**config.mk**
```make
export PLATFORM = ihp-sg13g2
export DESIGN_NAME = tlu_controller_multi
export DESIGN_NICKNAME = d
export VERILOG_FILES = /design/src/rtl/tlu_pkg.sv /design/src/rtl/tlu_word_fifo.sv /design/src/rtl/tlu_controller_multi.sv
export SDC_FILE = /design/constraint.sdc
export NUM_CORES = 1
export LEC_CHECK = 0
export BUFFER_PORTS_ARGS = -buffer_cell sg13g2_buf_1
export CAP_MARGIN = 40
export CORE_MARGIN = 22
export CORE_UTILIZATION = 60
export DETAILED_ROUTE_END_ITERATION = 10
export GPL_TIMING_DRIVEN = 0
export PLACE_DENSITY = 0.78
export SLEW_MARGIN = 20
export SYNTH_ARGS = -nofsm -noshare
export SYNTH_HDL_FRONTEND = slang
export SYNTH_SLANG_ARGS = --single-unit
```
**constraint.sdc**
```tcl
create_clock -name CLK -period 2.15 [get_ports CLK]
set_input_delay 0 -clock CLK [delete_from_list [all_inputs] [get_ports CLK]]
set_output_delay 0 -clock CLK [all_outputs]
set_load 0.01 [all_outputs]
```
**src/rtl/tlu_pkg.sv**
```systemverilog
// tlu_pkg: shared FSM encoding, TLU_MODE codes and FIFO word header
// bit positions for the TLU trigger controller.
package tlu_pkg;

  typedef enum logic [2:0] {
    S_IDLE,
    S_WAIT_LOW,
    S_CLOCK_OUT,
    S_STORE,
    S_WAIT_READY
  } state_t;

  localparam logic [1:0] MODE_NONE  = 2'd0;
  localparam logic [1:0] MODE_BUSY  = 2'd1;
  localparam logic [1:0] MODE_DATA  = 2'd2;
  localparam logic [1:0] MODE_COUNT = 2'd3;

  localparam int HDR_VALID       = 31;
  localparam int HDR_ACCEPT_ERR  = 30;
  localparam int HDR_TIMEOUT_ERR = 29;

  // Modes in which the TLU expects TLU_BUSY to be driven.
  function automatic logic is_handshake(input logic [1:0] mode);
    return (mode == MODE_BUSY) || (mode == MODE_DATA);
  endfunction

endpackage

```
**src/rtl/tlu_word_fifo.sv**
```systemverilog
// tlu_word_fifo: first-word-fall-through FIFO, power-of-2 depth.
// Ports: clk/rst_n, wr/din push, rd pop, dout head, full/empty/fill.
module tlu_word_fifo #(
  parameter int DEPTH = 16,
  parameter int WIDTH = 32
) (
  input  logic                     clk,
  input  logic                     rst_n,
  input  logic                     wr,
  input  logic [WIDTH-1:0]         din,
  input  logic                     rd,
  output logic [WIDTH-1:0]         dout,
  output logic                     full,
  output logic                     empty,
  output logic [$clog2(DEPTH):0]   fill
);

  localparam int AW = $clog2(DEPTH);
  localparam int FW = AW + 1;
  localparam logic [FW-1:0] DEPTH_F = FW'(DEPTH);

  logic [WIDTH-1:0] mem [DEPTH];
  logic [AW:0]      wptr;
  logic [AW:0]      rptr;
  logic             do_rd;
  logic             do_wr;

  assign fill  = wptr - rptr;
  assign full  = (fill == DEPTH_F);
  assign empty = (fill == '0);
  assign do_rd = rd & ~empty;
  // A pop in the same cycle frees the slot, so a full FIFO still accepts.
  assign do_wr = wr & (~full | do_rd);
  assign dout  = empty ? '0 : mem[rptr[AW-1:0]];

  always_ff @(posedge clk or negedge rst_n) begin
    if (!rst_n) begin
      wptr <= '0;
      rptr <= '0;
    end else begin
      if (do_wr) wptr <= wptr + 1'b1;
      if (do_rd) rptr <= rptr + 1'b1;
    end
  end

  always_ff @(posedge clk) begin
    if (do_wr) mem[wptr[AW-1:0]] <= din;
  end

endmodule

```
**src/rtl/tlu_controller_multi.sv**
```systemverilog
// tlu_controller_multi: accepts TLU triggers, pulses command starts, runs
// busy/clock handshake, reads trigger number and queues one word each.
// Ports: TLU_* handshake lines, CMD_* start fan-out, FIFO_* pop side,
// LOST_COUNT dropped words (saturating).
module tlu_controller_multi #(
  parameter int DIVISOR    = 12,
  parameter int N_CH       = 4,
  parameter int TRIG_WIDTH = 15,
  parameter int FIFO_DEPTH = 16
) (
  input  logic            CLK,
  input  logic            RESET_N,
  input  logic            TLU_TRIGGER,
  input  logic [1:0]      TLU_MODE,
  input  logic [7:0]      TLU_LOW_TIMEOUT,
  input  logic [4:0]      TLU_CLOCK_CYCLES,
  input  logic [3:0]      TLU_DATA_DELAY,
  input  logic            TLU_MSB_FIRST,
  input  logic [N_CH-1:0] CMD_EXT_START_ENABLE,
  input  logic [N_CH-1:0] CMD_READY,
  output logic [N_CH-1:0] CMD_EXT_START_FLAG,
  output logic            TLU_BUSY,
  output logic            TLU_CLOCK,
  output logic            TLU_ASSERT_VETO,
  input  logic            FIFO_READ,
  output logic            FIFO_EMPTY,
  output logic [31:0]     FIFO_DATA,
  output logic [7:0]      LOST_COUNT
);

  import tlu_pkg::*;

  localparam int PW  = $clog2(DIVISOR);
  localparam int AW  = $clog2(FIFO_DEPTH);
  localparam int FW  = AW + 1;
  localparam int PAD = 29 - TRIG_WIDTH;
  localparam logic [PW-1:0] HALF_P   = PW'(DIVISOR / 2);
  localparam logic [PW-1:0] LAST_P   = PW'(DIVISOR - 1);
  localparam logic [5:0]    TW6      = 6'(TRIG_WIDTH);
  localparam logic [FW-1:0] VETO_LVL = FW'(FIFO_DEPTH - 2);

  state_t state;
  state_t state_n;

  logic                  trig_prev;
  logic                  rise;
  logic                  en;
  logic                  rdy;
  logic                  hs;
  logic [N_CH-1:0]       start_q;
  logic [N_CH-1:0]       start_n;
  logic                  busy_q;
  logic                  clk_q;
  logic                  veto_q;
  logic                  accept_err;
  logic                  timeout_err;
  logic                  set_acc;
  logic                  set_to;
  logic [7:0]            low_cnt;
  logic [7:0]            low_n;
  logic [7:0]            lost_q;
  logic [PW-1:0]         phase;
  logic [PW-1:0]         phase_n;
  logic [PW-1:0]         sample_phase;
  logic [5:0]            per_cnt;
  logic [5:0]            per_n;
  logic [5:0]            n_per;
  logic [TRIG_WIDTH-1:0] shift_q;
  logic [TRIG_WIDTH-1:0] counter;
  logic [TRIG_WIDTH-1:0] trig_sel;
  logic [TRIG_WIDTH:0]   shl;
  logic                  smp;
  logic                  push;
  logic                  fifo_full;
  logic [FW-1:0]         fill;
  logic [31:0]           word;

  assign en   = |CMD_EXT_START_ENABLE;
  assign rdy  = &(CMD_READY | ~CMD_EXT_START_ENABLE);
  assign rise = TLU_TRIGGER & ~trig_prev;
  assign hs   = is_handshake(TLU_MODE);

  assign n_per = (TLU_CLOCK_CYCLES == 5'd0) ? 6'd32
                                            : {1'b0, TLU_CLOCK_CYCLES};
  assign sample_phase =
    PW'((DIVISOR / 2 - 1 + int'(TLU_DATA_DELAY)) % DIVISOR);

  assign shl = {shift_q, TLU_TRIGGER};

  always_comb begin
    trig_sel = '0;
    if (TLU_MODE == MODE_DATA)  trig_sel = shift_q;
    if (TLU_MODE == MODE_COUNT) trig_sel = counter;
  end

  assign word = {1'b1, accept_err, timeout_err, {PAD{1'b0}}, trig_sel};

  always_comb begin
    state_n = state;
    phase_n = phase;
    per_n   = per_cnt;
    low_n   = low_cnt;
    start_n = '0;
    set_acc = 1'b0;
    set_to  = 1'b0;
    smp     = 1'b0;
    push    = 1'b0;
    unique case (state)
      S_IDLE: begin
        if (rise) begin
          if (en && rdy) begin
            state_n = S_WAIT_LOW;
            start_n = CMD_EXT_START_ENABLE;
            low_n   = '0;
          end else begin
            set_acc = 1'b1;
          end
        end
      end
      S_WAIT_LOW: begin
        if (!hs) begin
          state_n = S_STORE;
        end else if (!TLU_TRIGGER ||
                     (TLU_LOW_TIMEOUT != 8'd0 &&
                      low_cnt >= TLU_LOW_TIMEOUT)) begin
          set_to  = TLU_TRIGGER;
          state_n = (TLU_MODE == MODE_DATA) ? S_CLOCK_OUT : S_STORE;
          phase_n = '0;
          per_n   = '0;
        end else if (low_cnt != 8'hFF) begin
          low_n = low_cnt + 8'd1;
        end
      end
      S_CLOCK_OUT: begin
        smp = (phase == sample_phase);
        if (phase == LAST_P) begin
          phase_n = '0;
          if (per_cnt == n_per - 6'd1) state_n = S_STORE;
          else                         per_n   = per_cnt + 6'd1;
        end else begin
          phase_n = phase + 1'b1;
        end
      end
      S_STORE: begin
        push    = 1'b1;
        state_n = S_WAIT_READY;
      end
      S_WAIT_READY: begin
        if (rdy) state_n = S_IDLE;
      end
      default: state_n = S_IDLE;
    endcase
  end

  always_ff @(posedge CLK or negedge RESET_N) begin
    if (!RESET_N) begin
      state       <= S_IDLE;
      trig_prev   <= 1'b0;
      start_q     <= '0;
      busy_q      <= 1'b0;
      clk_q       <= 1'b0;
      veto_q      <= 1'b1;
      accept_err  <= 1'b0;
      timeout_err <= 1'b0;
      low_cnt     <= '0;
      phase       <= '0;
      per_cnt     <= '0;
      shift_q     <= '0;
      counter     <= '0;
      lost_q      <= '0;
    end else begin
      state     <= state_n;
      trig_prev <= TLU_TRIGGER;
      start_q   <= start_n;
      busy_q    <= hs && (state_n != S_IDLE);
      clk_q     <= (state_n == S_CLOCK_OUT) && (phase_n < HALF_P);
      veto_q    <= !en || (fill >= VETO_LVL);
      low_cnt   <= low_n;
      phase     <= phase_n;
      per_cnt   <= per_n;
      if (push) begin
        accept_err  <= 1'b0;
        timeout_err <= 1'b0;
      end else begin
        if (set_acc) accept_err  <= 1'b1;
        if (set_to)  timeout_err <= 1'b1;
      end
      if (state == S_WAIT_LOW && state_n == S_CLOCK_OUT) begin
        shift_q <= '0;
      end else if (smp) begin
        if (TLU_MSB_FIRST)
          shift_q <= shl[TRIG_WIDTH-1:0];
        else if (per_cnt < TW6)
          shift_q <= shift_q |
                     (TRIG_WIDTH'(TLU_TRIGGER) << per_cnt);
      end
      if (push && TLU_MODE == MODE_COUNT) counter <= counter + 1'b1;
      if (push && fifo_full && !FIFO_READ && lost_q != 8'hFF)
        lost_q <= lost_q + 8'd1;
    end
  end

  tlu_word_fifo #(
    .DEPTH (FIFO_DEPTH),
    .WIDTH (32)
  ) u_fifo (
    .clk   (CLK),
    .rst_n (RESET_N),
    .wr    (push),
    .din   (word),
    .rd    (FIFO_READ),
    .dout  (FIFO_DATA),
    .full  (fifo_full),
    .empty (FIFO_EMPTY),
    .fill  (fill)
  );

  assign CMD_EXT_START_FLAG = start_q;
  assign TLU_BUSY           = busy_q;
  assign TLU_CLOCK          = clk_q;
  assign TLU_ASSERT_VETO    = veto_q;
  assign LOST_COUNT         = lost_q;

endmodule
```
**ihp-sg13g2_excerpts/config.mk**
```make
# Excerpt of ihp-sg13g2/config.mk
# The design's config.mk overrides what is set with ?=.
export DONT_USE_CELLS += \
sg13g2_lgcp_1 \
sg13g2_sighold \
sg13g2_slgcp_1 \
sg13g2_dfrbp_2
export IO_PLACER_V ?= Metal2
export IO_PLACER_H ?= Metal3
export CORE_MARGIN ?= 17.5
export PLACE_DENSITY ?= 0.65
export MIN_ROUTING_LAYER    ?= Metal2
export MAX_ROUTING_LAYER    ?= Metal5
```
**ihp-sg13g2_excerpts/tech.lef**
```lef
# Excerpt of ihp-sg13g2/lef/sg13g2_tech.lef
LAYER Metal1
  TYPE ROUTING ;
  DIRECTION HORIZONTAL ;
  PITCH 0.42 ;
  WIDTH 0.16 ;
END Metal1
LAYER Metal2
  TYPE ROUTING ;
  DIRECTION VERTICAL ;
  PITCH 0.48 ;
  WIDTH 0.20 ;
END Metal2
LAYER Metal3
  TYPE ROUTING ;
  DIRECTION HORIZONTAL ;
  PITCH 0.42 ;
  WIDTH 0.20 ;
END Metal3
LAYER Metal4
  TYPE ROUTING ;
  DIRECTION VERTICAL ;
  PITCH 0.48 ;
  WIDTH 0.20 ;
END Metal4
LAYER Metal5
  TYPE ROUTING ;
  DIRECTION HORIZONTAL ;
  PITCH 0.42 ;
  WIDTH 0.20 ;
END Metal5
# Excerpt of ihp-sg13g2/lef/sg13g2_stdcell.lef
SITE CoreSite
  CLASS CORE ;
  SIZE 0.48 BY 3.78 ;
END CoreSite
```
**ihp-sg13g2_excerpts/setRC.tcl**
```tcl
# Excerpt of ihp-sg13g2/setRC.tcl
# kohm/um and pF/um, for estimates until the routed wires are extracted.
set_layer_rc -layer Metal2 -resistance 2.53519E-03 -capacitance 1.69121E-04
set_layer_rc -layer Metal3 -resistance 1.54329E-03 -capacitance 1.82832E-04
set_layer_rc -layer Metal4 -resistance 6.31424E-04 -capacitance 1.66454E-04
set_layer_rc -layer Metal5 -resistance 6.84051E-04 -capacitance 8.57431E-05
set_wire_rc -signal -resistance 2.07259E-03 -capacitance 1.73072E-04
set_wire_rc -clock -resistance 2.48603E-03 -capacitance 1.44812E-04
```
**ihp-sg13g2_excerpts/cells.lib**
```liberty
/* Excerpt of the cell library that the flow read, with its values unchanged. Cells: for some kinds
   of gate, the type with the most instances after synthesis of run 1. Some cells of the worst setup
   path after layout of run 1 are included. Delay tables are given for some arcs of that path, cut
   to the rows and columns near its slews and loads. Where several tables fit an arc's edges, the
   slowest sets its delay; tables that set no delay on this path are left out. Other cells,
   attributes and tables are omitted. */
/* ihp-sg13g2/lib/sg13g2_stdcell_typ_1p20V_25C.lib */
library (sg13g2_stdcell_typ_1p20V_25C) {
  delay_model : table_lookup;
  capacitive_load_unit (1,pf);
  leakage_power_unit : "1pW";
  time_unit : "1ns";
  voltage_unit : "1V";
  nom_temperature : 25;
  nom_voltage : 1.2;
  operating_conditions (sg13g2_stdcell_typ_1p20V_25C) {
    process : 1;
    temperature : 25;
    voltage : 1.2;
  }
  lu_table_template (TIMING_DELAY_7x7ds1) {
    variable_1 : input_net_transition;
    variable_2 : total_output_net_capacitance;
  }
  cell (sg13g2_and2_1) {
    area : 9.072;
    cell_leakage_power : 137.61;
    pin (X) {
      direction : "output";
      function : "(A*B)";
      max_capacitance : 0.3;
    }
    pin (A) {
      direction : "input";
      capacitance : 0.00254256;
    }
    pin (B) {
      direction : "input";
      capacitance : 0.00253612;
    }
  }
  cell (sg13g2_buf_1) {
    area : 7.2576;
    cell_leakage_power : 110.317;
    pin (X) {
      direction : "output";
      function : "A";
      max_capacitance : 0.3;
    }
    pin (A) {
      direction : "input";
      capacitance : 0.00226339;
    }
  }
  cell (sg13g2_buf_4) {
    area : 14.5152;
    pin (X) {
      direction : "output";
      function : "A";
      max_capacitance : 1.2;
      timing () {
        related_pin : "A";
        timing_sense : positive_unate;
        timing_type : combinational;
        cell_rise (TIMING_DELAY_7x7ds1) {
          index_1 ("0.0186, 0.0966, 0.174");
          index_2 ("0.001, 0.0936");
          values ( \
            "0.0708627, 0.146472", \
            "0.112562, 0.189354", \
            "0.142069, 0.221334" \
          );
        }
      }
    }
    pin (A) {
      direction : "input";
      capacitance : 0.00370215;
    }
  }
  cell (sg13g2_dfrbpq_1) {
    area : 48.9888;
    cell_leakage_power : 510.516;
    pin (Q) {
      direction : "output";
      function : "IQ";
      max_capacitance : 0.3;
      timing () {
        related_pin : "CLK";
        timing_sense : non_unate;
        timing_type : rising_edge;
        cell_rise (TIMING_DELAY_7x7ds1) {
          index_1 ("0.0186, 0.0966, 0.174");
          index_2 ("0.001, 0.0234");
          values ( \
            "0.156312, 0.221556", \
            "0.193883, 0.259702", \
            "0.219552, 0.28525" \
          );
        }
      }
    }
    pin (CLK) {
      direction : "input";
      capacitance : 0.00276968;
    }
    pin (D) {
      direction : "input";
      capacitance : 0.00141962;
    }
    pin (RESET_B) {
      direction : "input";
      capacitance : 0.00508666;
    }
    ff (IQ,IQN) {
      clear : "RESET_B'";
      clocked_on : "CLK";
      next_state : "D";
    }
  }
  cell (sg13g2_mux2_1) {
    area : 18.144;
    cell_leakage_power : 246.339;
    pin (X) {
      direction : "output";
      function : "(!S*A0)+(S*A1)";
      max_capacitance : 0.3;
    }
    pin (A0) {
      direction : "input";
      capacitance : 0.00278055;
    }
    pin (A1) {
      direction : "input";
      capacitance : 0.00288461;
    }
    pin (S) {
      direction : "input";
      capacitance : 0.00505031;
    }
  }
  cell (sg13g2_nand4_1) {
    area : 10.8864;
    pin (Y) {
      direction : "output";
      function : "!(A*B*C*D)";
      max_capacitance : 0.3;
      timing () {
        related_pin : "A";
        timing_sense : negative_unate;
        timing_type : combinational;
        cell_fall (TIMING_DELAY_7x7ds1) {
          index_1 ("0.0186, 0.0966");
          index_2 ("0.001, 0.0234");
          values ( \
            "0.0571422, 0.23621", \
            "0.0832838, 0.269501" \
          );
        }
      }
    }
    pin (A) {
      direction : "input";
      capacitance : 0.00287103;
    }
    pin (B) {
      direction : "input";
      capacitance : 0.00301034;
    }
    pin (C) {
      direction : "input";
      capacitance : 0.00302907;
    }
    pin (D) {
      direction : "input";
      capacitance : 0.00299934;
    }
  }
  cell (sg13g2_nor4_2) {
    area : 21.7728;
    pin (Y) {
      direction : "output";
      function : "!(A+B+C+D)";
      max_capacitance : 0.6;
      timing () {
        related_pin : "B";
        timing_sense : negative_unate;
        timing_type : combinational;
        cell_rise (TIMING_DELAY_7x7ds1) {
          index_1 ("0.174, 0.3294, 0.6408");
          index_2 ("0.001, 0.0468");
          values ( \
            "0.148284, 0.429142", \
            "0.171035, 0.469407", \
            "0.198486, 0.541047" \
          );
        }
      }
    }
    pin (A) {
      direction : "input";
      capacitance : 0.00575888;
    }
    pin (B) {
      direction : "input";
      capacitance : 0.00571716;
    }
    pin (C) {
      direction : "input";
      capacitance : 0.00567206;
    }
    pin (D) {
      direction : "input";
      capacitance : 0.00553397;
    }
  }
  cell (sg13g2_or4_1) {
    area : 14.5152;
    pin (X) {
      direction : "output";
      function : "(A+B+C+D)";
      max_capacitance : 0.3;
      timing () {
        related_pin : "B";
        timing_sense : positive_unate;
        timing_type : combinational;
        cell_rise (TIMING_DELAY_7x7ds1) {
          index_1 ("0.0186, 0.0966");
          index_2 ("0.001, 0.0234, 0.039");
          values ( \
            "0.0667696, 0.135036, 0.178975", \
            "0.108124, 0.176745, 0.220636" \
          );
        }
      }
    }
    pin (A) {
      direction : "input";
      capacitance : 0.00258785;
    }
    pin (B) {
      direction : "input";
      capacitance : 0.00249715;
    }
    pin (C) {
      direction : "input";
      capacitance : 0.00246439;
    }
    pin (D) {
      direction : "input";
      capacitance : 0.00238229;
    }
  }
  cell (sg13g2_xnor2_1) {
    area : 14.5152;
    pin (Y) {
      direction : "output";
      function : "!(A^B)";
      max_capacitance : 0.3;
      timing () {
        related_pin : "B";
        timing_sense : positive_unate;
        timing_type : combinational;
        when : "A";
        cell_rise (TIMING_DELAY_7x7ds1) {
          index_1 ("0.0186, 0.0966");
          index_2 ("0.001, 0.0234, 0.039");
          values ( \
            "0.0680719, 0.134896, 0.177704", \
            "0.100331, 0.168662, 0.211868" \
          );
        }
      }
    }
    pin (A) {
      direction : "input";
      capacitance : 0.00562179;
    }
    pin (B) {
      direction : "input";
      capacitance : 0.00508831;
    }
  }
}
```
# Word-level counts from Yosys, hierarchy flattened
# Memories as Yosys holds them, arrays and structs flattened.
# Index checks and enable logic that the tools add are counted.
[word_totals]
ff_bits = 79
latch_bits = 0
ram_bits = 272
rom_bits = 0
in_bits = 32
out_inout_bits = 48
word_cells = 145
mem_count = 1
[op_classes]
n_addsub = 10
multipliers = 0
div = 1
magnitude_cmp = 4
eq_ne = 22
shift = 1
mux = 49
bitwise_logic = 10
reduce_logical = 31
[memory_table]
columns = ["name", "words", "word_bits", "rd", "rd_clocked_by_memory_dff", "wr", "line", "rtl"]
rows = [
  ["u_fifo.mem", 16, 17, 1, 0, 1, "tlu_word_fifo.sv:22", "logic [WIDTH-1:0] mem [DEPTH];"],
]
[op_table]
columns = ["cell", "count"]
rows = [
  ["15-bit 2-to-1 mux", 6],
  ["8-bit 2-to-1 mux", 5],
  ["32-bit by 5-bit remainder unit with 32-bit output, second input constant", 1],
  ["32-bit 2-to-1 mux", 1],
  ["6-bit 2-to-1 mux", 5],
  ["4-bit 2-to-1 mux", 6],
  ["3-bit 2-to-1 mux", 7],
  ["8-bit by 1-bit adder with 8-bit output, second input constant", 2],
  ["2-bit inequality test, second input constant", 8],
  ["8-bit inequality test, second input constant", 2],
  ["8-bit one-hot mux with 2 select lines", 1],
  ["15-bit by 1-bit adder with 15-bit output, second input constant", 1],
  ["1-bit 2-to-1 mux", 15],
  ["15-bit OR", 1],
  ["3-bit one-hot mux with 5 select lines", 1],
  ["1-bit by 6-bit << shifter with 15-bit output", 1],
  ["6-bit one-hot mux with 2 select lines", 1],
  ["5-bit by 1-bit adder with 5-bit output, second input constant", 2],
  ["5-bit zero test", 2],
  ["2-bit nonzero test", 5],
  ["3-bit by 2-bit == test with 1-bit output, second input constant", 3],
  ["1-bit logical AND", 9],
  ["8-bit greater-or-equal comparator", 1],
  ["4-bit one-hot mux with 2 select lines", 1],
  ["31 further kinds", 41],
]

# Longest topological paths before layout
# Gate-level depths: netlist of run 1.
[depth]
word_depth = 11
ltp_mapped = 13
mapped_depth_nobuf = 7

# Hierarchy
# Synthesis of run 1 repeated with hierarchy kept, for this count alone.
[hier_totals]
cells_unflattened = 2055
hier_area_um2 = 54923.6
[by_module_without_submodules]
columns = ["mod", "n_inst", "cells_per_inst", "area_each_um2", "seq_area_each_um2"]
rows = [
  ["tlu_word_fifo", 1, 1543, 47261.5, 25572.2],
  ["tlu_controller_multi", 1, 512, 7662.1, 3380.2],
]

# Worst setup path after synthesis of run 1
# OpenSTA, ideal clock, no wires.
[synth_path]
kind = "register to register"
from = "reg u_fifo.rptr[2]"
to = "mem u_fifo.mem[10][10] (netlist name)"
arrival_time_ns = 1.522
setup_slack_ns = 0.510
path_stages_with_launch = 14
n_path_buf = 6
synth_period_minus_slack_ns = 1.640
cell_sequence = "dfrbpq_1 > buf_8 > nor2b_2 > buf_8 > or2_1 > a221oi_1 > o21ai_1 > and3_1 > buf_4 > buf_8 > or4_1 > buf_8 > buf_16 > mux2_1"
[synth_via]
elab_chain_cells = 8
[synth_lines]
columns = ["item", "line", "rtl"]
rows = [
  ["from (decl)", "tlu_word_fifo.sv:24", "logic [AW:0] rptr;"],
  ["from (signal assigned)", "tlu_word_fifo.sv:42", "if (do_rd) rptr <= rptr + 1'b1;"],
  ["5-bit subtractor *", "tlu_word_fifo.sv:28", "assign fill = wptr - rptr;"],
  ["5-bit zero test", "tlu_word_fifo.sv:30", "assign empty = (fill == '0);"],
  ["1-bit inverter", "tlu_word_fifo.sv:31", "assign do_rd = rd & ~empty;"],
  ["1-bit AND", "tlu_word_fifo.sv:31", ""],
  ["1-bit OR *", "tlu_word_fifo.sv:33", "assign do_wr = wr & (~full | do_rd);"],
  ["1-bit AND *", "tlu_word_fifo.sv:33", ""],
  ["1-bit 2-to-1 mux *", "tlu_word_fifo.sv:47", "if (do_wr) mem[wptr[AW-1:0]] <= din;"],
  ["1-bit 2-to-1 mux (not written as such) *", "tlu_word_fifo.sv:47", ""],
  ["to (decl)", "tlu_word_fifo.sv:22", ""],
]
# Mark *: on every way between the ends. The rest lies on a longest branch, timed or not.

# Worst setup path in the final report of run 1
[layout_path]
from = "reg u_fifo.wptr[1]"
to = "mem u_fifo.mem[10][12] (netlist name)"
[layout_via]
elab_chain_cells = 8
[layout_lines]
columns = ["item", "line", "rtl"]
rows = [
  ["from (decl)", "tlu_word_fifo.sv:23", "logic [AW:0] wptr;"],
  ["from (signal assigned)", "tlu_word_fifo.sv:41", "if (do_wr) wptr <= wptr + 1'b1;"],
  ["5-bit subtractor", "tlu_word_fifo.sv:28", ""],
  ["5-bit zero test", "tlu_word_fifo.sv:30", ""],
  ["1-bit inverter", "tlu_word_fifo.sv:31", ""],
  ["1-bit AND", "tlu_word_fifo.sv:31", ""],
  ["1-bit OR", "tlu_word_fifo.sv:33", ""],
  ["1-bit AND", "tlu_word_fifo.sv:33", ""],
  ["1-bit 2-to-1 mux", "tlu_word_fifo.sv:47", ""],
  ["1-bit 2-to-1 mux (not written as such)", "tlu_word_fifo.sv:47", ""],
]
# Parallel ways exist; a longest one is shown, timed or not.

# Use of the excerpt's cells after synthesis of run 1
[synth_cell_usage]
columns = ["lib_cell", "count", "area_um2"]
rows = [
  ["dfrbpq_1", 351, 17195.1],
  ["mux2_1", 293, 5316.2],
  ["buf_1", 122, 885.4],
  ["and2_1", 43, 390.1],
  ["xnor2_1", 29, 420.9],
  ["buf_4", 25, 362.9],
  ["nand4_1", 10, 108.9],
  ["or4_1", 7, 101.6],
  ["nor4_2", 2, 43.5],
  ["types not in the excerpt (28)", 505, 7442.4],
  ["all cells", 1387, 32267.1],
]

# Cell delays on the worst setup path of the routed design of run 1
# With extracted wires. A load is pins plus wire; the timer also models wire resistance, so a delay can differ from the table's value at that load.
[layout_launch]
kind = "register to register"
launch_clk_at_ns = 0.3276
[layout_path_arcs]
columns = ["lib_cell", "arc", "edges", "wire_delay_in_ns", "in_slew_ns", "load_cap_pF", "arc_delay_ns", "t_out_ns"]
rows = [
  ["dfrbpq_1", "CLK to Q", "rise to rise", 0.0000, 0.0261, 0.0048, 0.1710, 0.4985],
  ["buf_4", "A to X", "rise to rise", 0.0000, 0.0307, 0.0198, 0.0927, 0.5912],
  ["buf_4", "A to X", "rise to rise", 0.0002, 0.0363, 0.0151, 0.0919, 0.6833],
  ["buf_4", "A to X", "rise to rise", 0.0002, 0.0325, 0.0371, 0.1077, 0.7912],
  ["xnor2_1", "B to Y", "rise to rise", 0.0003, 0.0521, 0.0065, 0.0986, 0.8900],
  ["nand4_1", "A to Y", "rise to fall", 0.0001, 0.0942, 0.0156, 0.2039, 1.0940],
  ["nor4_2", "B to Y", "fall to rise", 0.0003, 0.2030, 0.0079, 0.1952, 1.2896],
  ["and3_1", "B to X", "rise to rise", 0.0001, 0.1366, 0.0066, 0.1609, 1.4505],
  ["buf_4", "A to X", "rise to rise", 0.0001, 0.0471, 0.0320, 0.1114, 1.5620],
  ["buf_8", "A to X", "rise to rise", 0.0004, 0.0478, 0.0140, 0.0751, 1.6374],
  ["buf_4", "A to X", "rise to rise", 0.0001, 0.0218, 0.0379, 0.1024, 1.7399],
  ["or4_1", "B to X", "rise to rise", 0.0005, 0.0526, 0.0109, 0.1148, 1.8552],
  ["buf_8", "A to X", "rise to rise", 0.0002, 0.0581, 0.0632, 0.0981, 1.9535],
  ["buf_16", "A to X", "rise to rise", 0.0038, 0.0450, 0.0318, 0.0747, 2.0320],
  ["buf_8", "A to X", "rise to rise", 0.0003, 0.0228, 0.0666, 0.0828, 2.1151],
  ["mux2_1", "S to X", "rise to fall", 0.0022, 0.0451, 0.0037, 0.1578, 2.2751],
]
[layout_path_end]
arrival_time_ns = 2.2751
required_ns = 2.3466
setup_slack_ns = 0.0714

==> results of run 1 <==
cell usage in the layout, fill, tap and decap left out, types with 35 or more instances in the layout:
cell type / instances
and2_1: 43
buf_1: 244
buf_16: 50
buf_2: 41
buf_4: 38
dfrbpq_1: 351
mux2_1: 293
mux4_1: 85
nor2_1: 41
nor2b_1: 39
nor3_1: 38
o21ai_1: 35
tiehi: 272
registers in the layout, summed over array words and instances (netlist names), 3 cells and up:
signal,cells
CMD_EXT_START_FLAG,4
LOST_COUNT,8
counter,15
low_cnt,8
per_cnt,6
phase,4
shift_q,15
state,3
u_fifo.mem,272
u_fifo.rptr,5
u_fifo.wptr,5
worst max-delay path by stage:
| stage | to | start | slack, ps |
|---|---|---|---|
| 6_report | u_fifo.mem[10][12] | u_fifo.wptr[1] | 70 |
| 5_1_grt | u_fifo.mem[9][14] | u_fifo.wptr[1] | -10 |
| 4_1_cts | FIFO_DATA[29] | u_fifo.rptr[0] | 4 |
| 3_5_place_dp | u_fifo.mem[15][15] | u_fifo.wptr[1] | -310 |
| 3_3_place_gp | LOST_COUNT[3] | RESET_N | -50 |
| 2_1_floorplan | u_fifo.mem[10][10] | u_fifo.rptr[2] | 510 |
worst min-delay path: cells and delay by family:
| family | cells | cell delay, ps |
|---|---|---|
| buffers and inverters | 1 | 50 |
| AND/OR/NAND/NOR | 2 | 110 |
| AO/OA/AOI/OAI | 1 | 130 |
through the flow:
stage	hold slack (ps)	total power [W]	util (%)	instance area [sq um]	setup WS, ps
after CTS	17.7	0.0199	71.3	38000	4.10
after detailed placement	99.1	0.0145	66.3	35400	-309
final	42.0	0.0200	71.8	38300	71.4
after global placement	93.3	0.0143	65.2	34800	-53.9
after floorplan	32.2	0.0134	-	34300	510
after global routing	34.9	0.0205	71.8	38300	-14.2
power groups by stage:
stage                     logic, W  registers [W]  clock network, W
final                      0.00484        0.00976           0.00542
after global routing       0.00510        0.00978           0.00565
after CTS                  0.00476        0.00975           0.00544
after detailed placement   0.00472        0.00983                 0
after global placement     0.00444        0.00982                 0
after floorplan            0.00364        0.00977                 0
routing by layer:
layer,global-route usage [%],up-vias,share of wire (%)
Metal1,-,6026,-
Metal2,27.1,5429,55
Metal3,15.7,297,42
Metal5,0,-,0
Metal4,0.289,0,3.4
logic make-up (layout without fill, tap and decap cells):
kind of cell | count (synthesis) | count (layout) | synth area share [%]
muxes | 378 | 378 | 26.5
xor gates and xnor gates | 39 | 39 | 1.75
and+or+nand+nor | 304 | 304 | 8.77
buffers and inverters | 209 | 441 | 6.31
DFF | 351 | 351 | 53.3
other | 2 | 286 | 0.0450
AOI/OAI and AO/OA | 104 | 104 | 3.32
repair_timing:
action / in CTS / in global routing
endpoints found under the setup margin: 147 / 137
endpoints found under the hold margin: 10 / 0
hold buffers: 7 / 0
setup buffers: 1 / 19
pin swaps: 2 / 4
resized for setup: 38 / 35
cell type report:
class	instances	area, sq um
Sequential cell	351	17200
Tie cell	286	2080
Clock buffer	57	2390
Inverter	26	142
Timing Repair Buffer	174	1550
Multi-Input combinational cell	825	13000
Buffer	183	1940
Clock inverter	1	5.44
Fill cell	2162	15000
==> summary.txt, run 1 <==
R2R cell count = 15
antenna violations before repair = 0
Layout Skew = 13.4 ps
Hold WC Path Type = input port to flip-flop
Yosys top cell by area = dfrbpq_1
number of DRC markers in iteration 0 = 670
vias = 11800
Routed Antenna Nets = 0
hold depth = 4
sequential fraction of design power = 48.7%
VDD IR-drop max = 8820 uV
synthesized instance count = 1387
Setup crit end kind = flip-flop
Endpoint, Worst Hold = state[2]
Ys Warns = 1
worst skew pair latency = 330 ps
crit path DAT = 2280 ps
Metal2 Routed Length = 33800 um
overall routing resource usage = 10.5%
Metal3 WL post-DR = 25700 um
vias in the first global route = 12100
DP Wirelength = 47400 um
clk buf depth = 3
Sw Share = 21.0%
Yosys top cell area share = 53.3%
# diodes = 0
clock root buffer = buf_8
most common cell in the netlist = dfrbpq_1
H-tree depth = 3
most area-consuming cells after synthesis = dfrbpq_1 (53%), mux2_1 (16%), mux4_1 (10%)
CP cell instances = buf_4 > buf_4 > buf_4 > xnor2_1 > nand4_1 > nor4_2 > and3_1 > buf_4 > buf_8 > buf_4 > or4_1 > buf_8 > buf_16 > buf_8 > mux2_1
Synth cell types = 37
Tapcells = 0
HP Start = CMD_READY[3]
RR Startpoint = u_fifo.wptr[1]
I/O Buffers = 60
Slew @ Worst Pin = 554 ps
power per cell area = 522 nW/um^2
CP top delay family = buffers and inverters
clk sink count = 351
Crit Path Class = flip-flop to flip-flop
crit path max-delay cell type = nand4_1
pins over their fanout limit = 0
Tmin final = 2080 ps
Starting Density = 60.5%
sw power = 0.00420 W
share of cells above drive strength 1 = 8.83%
Post-synth top cells = dfrbpq_1 (351), mux2_1 (293), buf_1 (122)
first-pass GRT wire length = 91400 um
row cnt = 61
wire per inst = 32.4 um
Buf/Inv on CP = 9
Syn Area/Cell = 23.3 sq um
Syn-to-layout area delta = 18.8%
dpl cells = 1818
Initial DRT Pass Iterations = 5
core area = 53300 sq um
ys flop type = dfrbpq_1
Worst setup SP type = flip-flop
final setup TNS = 0 ps
Fmax = 481 MHz
cell internal pwr = 0.0158 W
Chip Height = 276 um
TritonCTS buffer count = 53
Post-layout nets = 1932
critical path required time = 2350 ps
Post-Syn Area = 32300 sq um
largest net degree at the start of global routing = 9
most used cell, CP = buf_4
Final Hold Violating Endpoints = 0
r2r endpoint = u_fifo.mem[10][12]
#FFs+latches synth = 351
DRC viols = 0
max_cap viols = 0
Crit path depth = 15
remaining global-route overflow = 0
Final Wtd Congestion = 0.510
Detail Route Metal4 WL = 2090 um
vias per cell = 6.18
Final period util = 96.7%
Leak = 1220 nW
status = finished, final reports clean
relative slew slack = 77.9%
max-slew violations = 0
CP max FO = 8
Top Ports = 80
Logic pwr share = 24.2%
Die Footprint = 76100 sq um
Clk pwr share = 27.1%
Final Non-Filler Cells = 1903
register area share after synthesis = 53.3%
Routed Wire Length = 61600 um
reg2reg setup slack = 70 ps
Die X = 276 um
final setup violation count = 0
clk slew on worst S/H paths = 30 ps
slowest stage delay, CP = 200 ps
CTS tree = done
No activity file was read; power rests on OpenSTA's default activity.
==> inputs of run 2 (changes only) <==
--- a/config.mk
+++ b/config.mk
@@ -12,6 +12,7 @@
 export DETAILED_ROUTE_END_ITERATION = 10
 export GPL_TIMING_DRIVEN = 0
 export PLACE_DENSITY = 0.78
+export SKIP_LAST_GASP = 1
 export SLEW_MARGIN = 20
 export SYNTH_ARGS = -nofsm -noshare
 export SYNTH_HDL_FRONTEND = slang
==> constraint.sdc (replaced) <==
create_clock -name CLK -period 2.15 [get_ports CLK]
set_input_delay 0.3225 -clock CLK [delete_from_list [all_inputs] [get_ports CLK]]
set_output_delay 0.3225 -clock CLK [all_outputs]
set_load 0.01 [all_outputs]
==> run 2 against run 1 <==
  * Total power increased by 0.93%
  * Maximum frequency decreased by 1.4%
  * Largest cell class unchanged
  * Register-to-register slack about the same
  * Sequential power about the same
  * Clock power about the same
  * Non-clock buffer count decreased by 24
  * Worst setup slack got worse by 30 ps
  * Worst hold slack improved by 45 ps
  * Die area unchanged
  * Via count decreased by 1.3%
==> summary.txt, run 2 (synthesis gave the netlist of run 1 again) <==
Final Wtd Congestion = 0.510 (unchanged)
clock root buffer = buf_8 (unchanged)
fin area = 38300 sq um (about the same)
CP max FO = 8 (unchanged)
clk buf depth = 3 (unchanged)
Syn-to-layout area delta = 18.7% (was 18.8%)
vias per cell = 6.18 (about the same)
VDD IR-drop max = 10800 uV (was 8820 uV)
Starting Density = 60.5% (unchanged)
Clk pwr share = 26.8% (was 27.1%)
Fmax = 474 MHz (was 481 MHz)
pins over their fanout limit = 0 (unchanged)
max-slew violations = 0 (unchanged)
final worst slack = 41.9 ps (was 71.4 ps)
Logic pwr share = 24.8% (was 24.2%)
H-tree depth = 3 (unchanged)
Tapcells = 0 (unchanged)
leading cell type in the layout, fill and taps excluded = dfrbpq_1 (unchanged)
clk slew on worst S/H paths = 30 ps (about the same)
Crit Path Class = flip-flop to output port (was flip-flop to flip-flop)
Top Ports = 80 (unchanged)
worst skew pair latency = 330 ps (about the same)
power per cell area = 527 nW/um^2 (was 522 nW/um^2)
vias = 11600 (was 11800)
Tmin final = 2110 ps (was 2080 ps)
# fillers = 2138 (was 2162)
overall routing resource usage = 10.5% (about the same)
max reg flops = 272 (unchanged)
Sw Share = 21.0% (about the same)
Leak = 1230 nW (was 1220 nW)
I/O Buffers = 60 (unchanged)
sequential fraction of design power = 48.4% (was 48.7%)
crit path DAT = 1790 ps (was 2280 ps)
first-pass GRT wire length = 91300 um (was 91400 um)
Layout Skew = 12.3 ps (was 13.4 ps)
Final Power = 0.0202 W (was 0.0200 W)
status = finished, final reports clean (unchanged)
Slew @ Worst Pin = 383 ps (was 554 ps)
sw power = 0.00424 W (was 0.00420 W)
largest net degree at the start of global routing = 9 (unchanged)
relative slew slack = 84.7% (was 77.9%)
Die X = 276 um (unchanged)
commonest cells after routing, fill and taps aside = dfrbpq_1 (349), mux2_1 (293), tiehi (272) (was dfrbpq_1 (351), mux2_1 (293), tiehi (272))
share of cells above drive strength 1 = 9.79% (was 8.83%)
unrepaired setup endpoints after global routing = true
final core utilization = 71.8% (about the same)
TritonCTS buffer count = 53 (unchanged)
final setup violation count = 0 (unchanged)
Routed Wire Length = 61400 um (was 61600 um)
antenna violations before repair = 0 (unchanged)
Die Footprint = 76100 sq um (unchanged)
remaining global-route overflow = 0 (unchanged)
Worst setup SP type = flip-flop (unchanged)
number of DRC markers in iteration 0 = 608 (was 670)
max_cap viols = 0 (unchanged)
DRC viols = 0 (unchanged)
Initial DRT Pass Iterations = 5 (unchanged)
wire per inst = 32.7 um (was 32.4 um)
Chip Height = 276 um (unchanged)
vias in the first global route = 12000 (was 12100)
Final Hold Violating Endpoints = 0 (unchanged)
Final period util = 98.1% (was 96.7%)
CTS tree = done (unchanged)
row cnt = 61 (unchanged)
Hold WC Path Type = input port to flip-flop (unchanged)
Fin Hold WS = 87.3 ps (was 42.0 ps)
Setup crit end kind = output port (was flip-flop)
critical path required time = 1830 ps (was 2350 ps)
Hold-fix buffers, CTS = 0 (was 7)
DP Wirelength = 47400 um (unchanged)
clk sink count = 351 (unchanged)
dpl ws = -309 ps (unchanged)
Post-layout nets = 1908 (was 1932)
Post-DP Area = 35400 sq um (unchanged)
cell internal pwr = 0.0160 W (was 0.0158 W)
# diodes = 0 (unchanged)
Routed Antenna Nets = 0 (unchanged)
core area = 53300 sq um (unchanged)
## run 2: cell types whose count changed in the layout (fill, tap and decap cells not counted), sizes merged
cell,previous run,this run
buf,407,390
dlygate4sd3,7,0
## run 2: critical path: stages (launching register included)
cell	delay (ps)
dfrbpq_1	170
buf_1	130
buf_1	190
buf_4	210
buf_1	180
buf_4	190
mux4_1	210
nor2b_1	100
buf_1	90
## run 2: stage by stage
stage               std cells  setup TNS (ps)
floorplan                1671               0
global placement         1731          -26210
detailed placement       1818          -17610
CTS                      1876               0
global route             1879            -122
finish                   1879               0
## run 2: cell type report
type / instances / area, sq um / share of cell area [%]
clock buffers: 57 / 2390 / 6.24
multi-input cells: 825 / 13000 / 34.0
repair buffers: 152 / 1480 / 3.86
inverters: 26 / 142 / 0.370
flip-flops and latches: 351 / 17200 / 44.9
tie cells: 286 / 2080 / 5.42
clock inverters: 1 / 5.44 / 0.0142
plain buffers: 181 / 1980 / 5.16
## run 2: metal layers
metal / vias up / routed length, um / GRT usage (%)
Metal4: 2 / 2140 / 0.430
Metal1: 5987 / - / -
Metal2: 5335 / 33700 / 27.0
Metal3: 280 / 25600 / 15.7
Metal5: - / 2 / 0
## run 2: what timing repair did
item | CTS | global route
setup buffers | 1 | 4
pin swaps | 1 | 6
hold endpoints to repair | 0 | 0
endpoints found under the setup margin | 148 | 131
resized for setup | 81 | 32
## run 2: path summary, 6_finish.rpt
| path | start | endpoint | slack [ps] | cells after the start |
|---|---|---|---|---|
| setup / recovery | u_fifo.rptr[3] | FIFO_DATA[30] | 40 | 8 |
| setup reg to reg | u_fifo.rptr[2] | u_fifo.mem[4][13] | 80 | 14 |
| hold reg to reg | counter[11] | counter[11] | 290 | 1 |
| min in group asynchronous | RESET_N | u_fifo.wptr[4] | 280 | 1 |
| hold / removal | TLU_TRIGGER | trig_prev | 90 | 1 |
| max in group asynchronous | RESET_N | counter[10] | 800 | 5 |
## run 2: power by group through the flow
stage | combinational (W) | sequential (W) | clock [W]
floorplan | 0.00364 | 0.00977 | 0
global placement | 0.00444 | 0.00982 | 0
detailed placement | 0.00472 | 0.00983 | 0
CTS | 0.00487 | 0.00977 | 0.00544
global route | 0.00527 | 0.00980 | 0.00565
finish | 0.00500 | 0.00978 | 0.00542
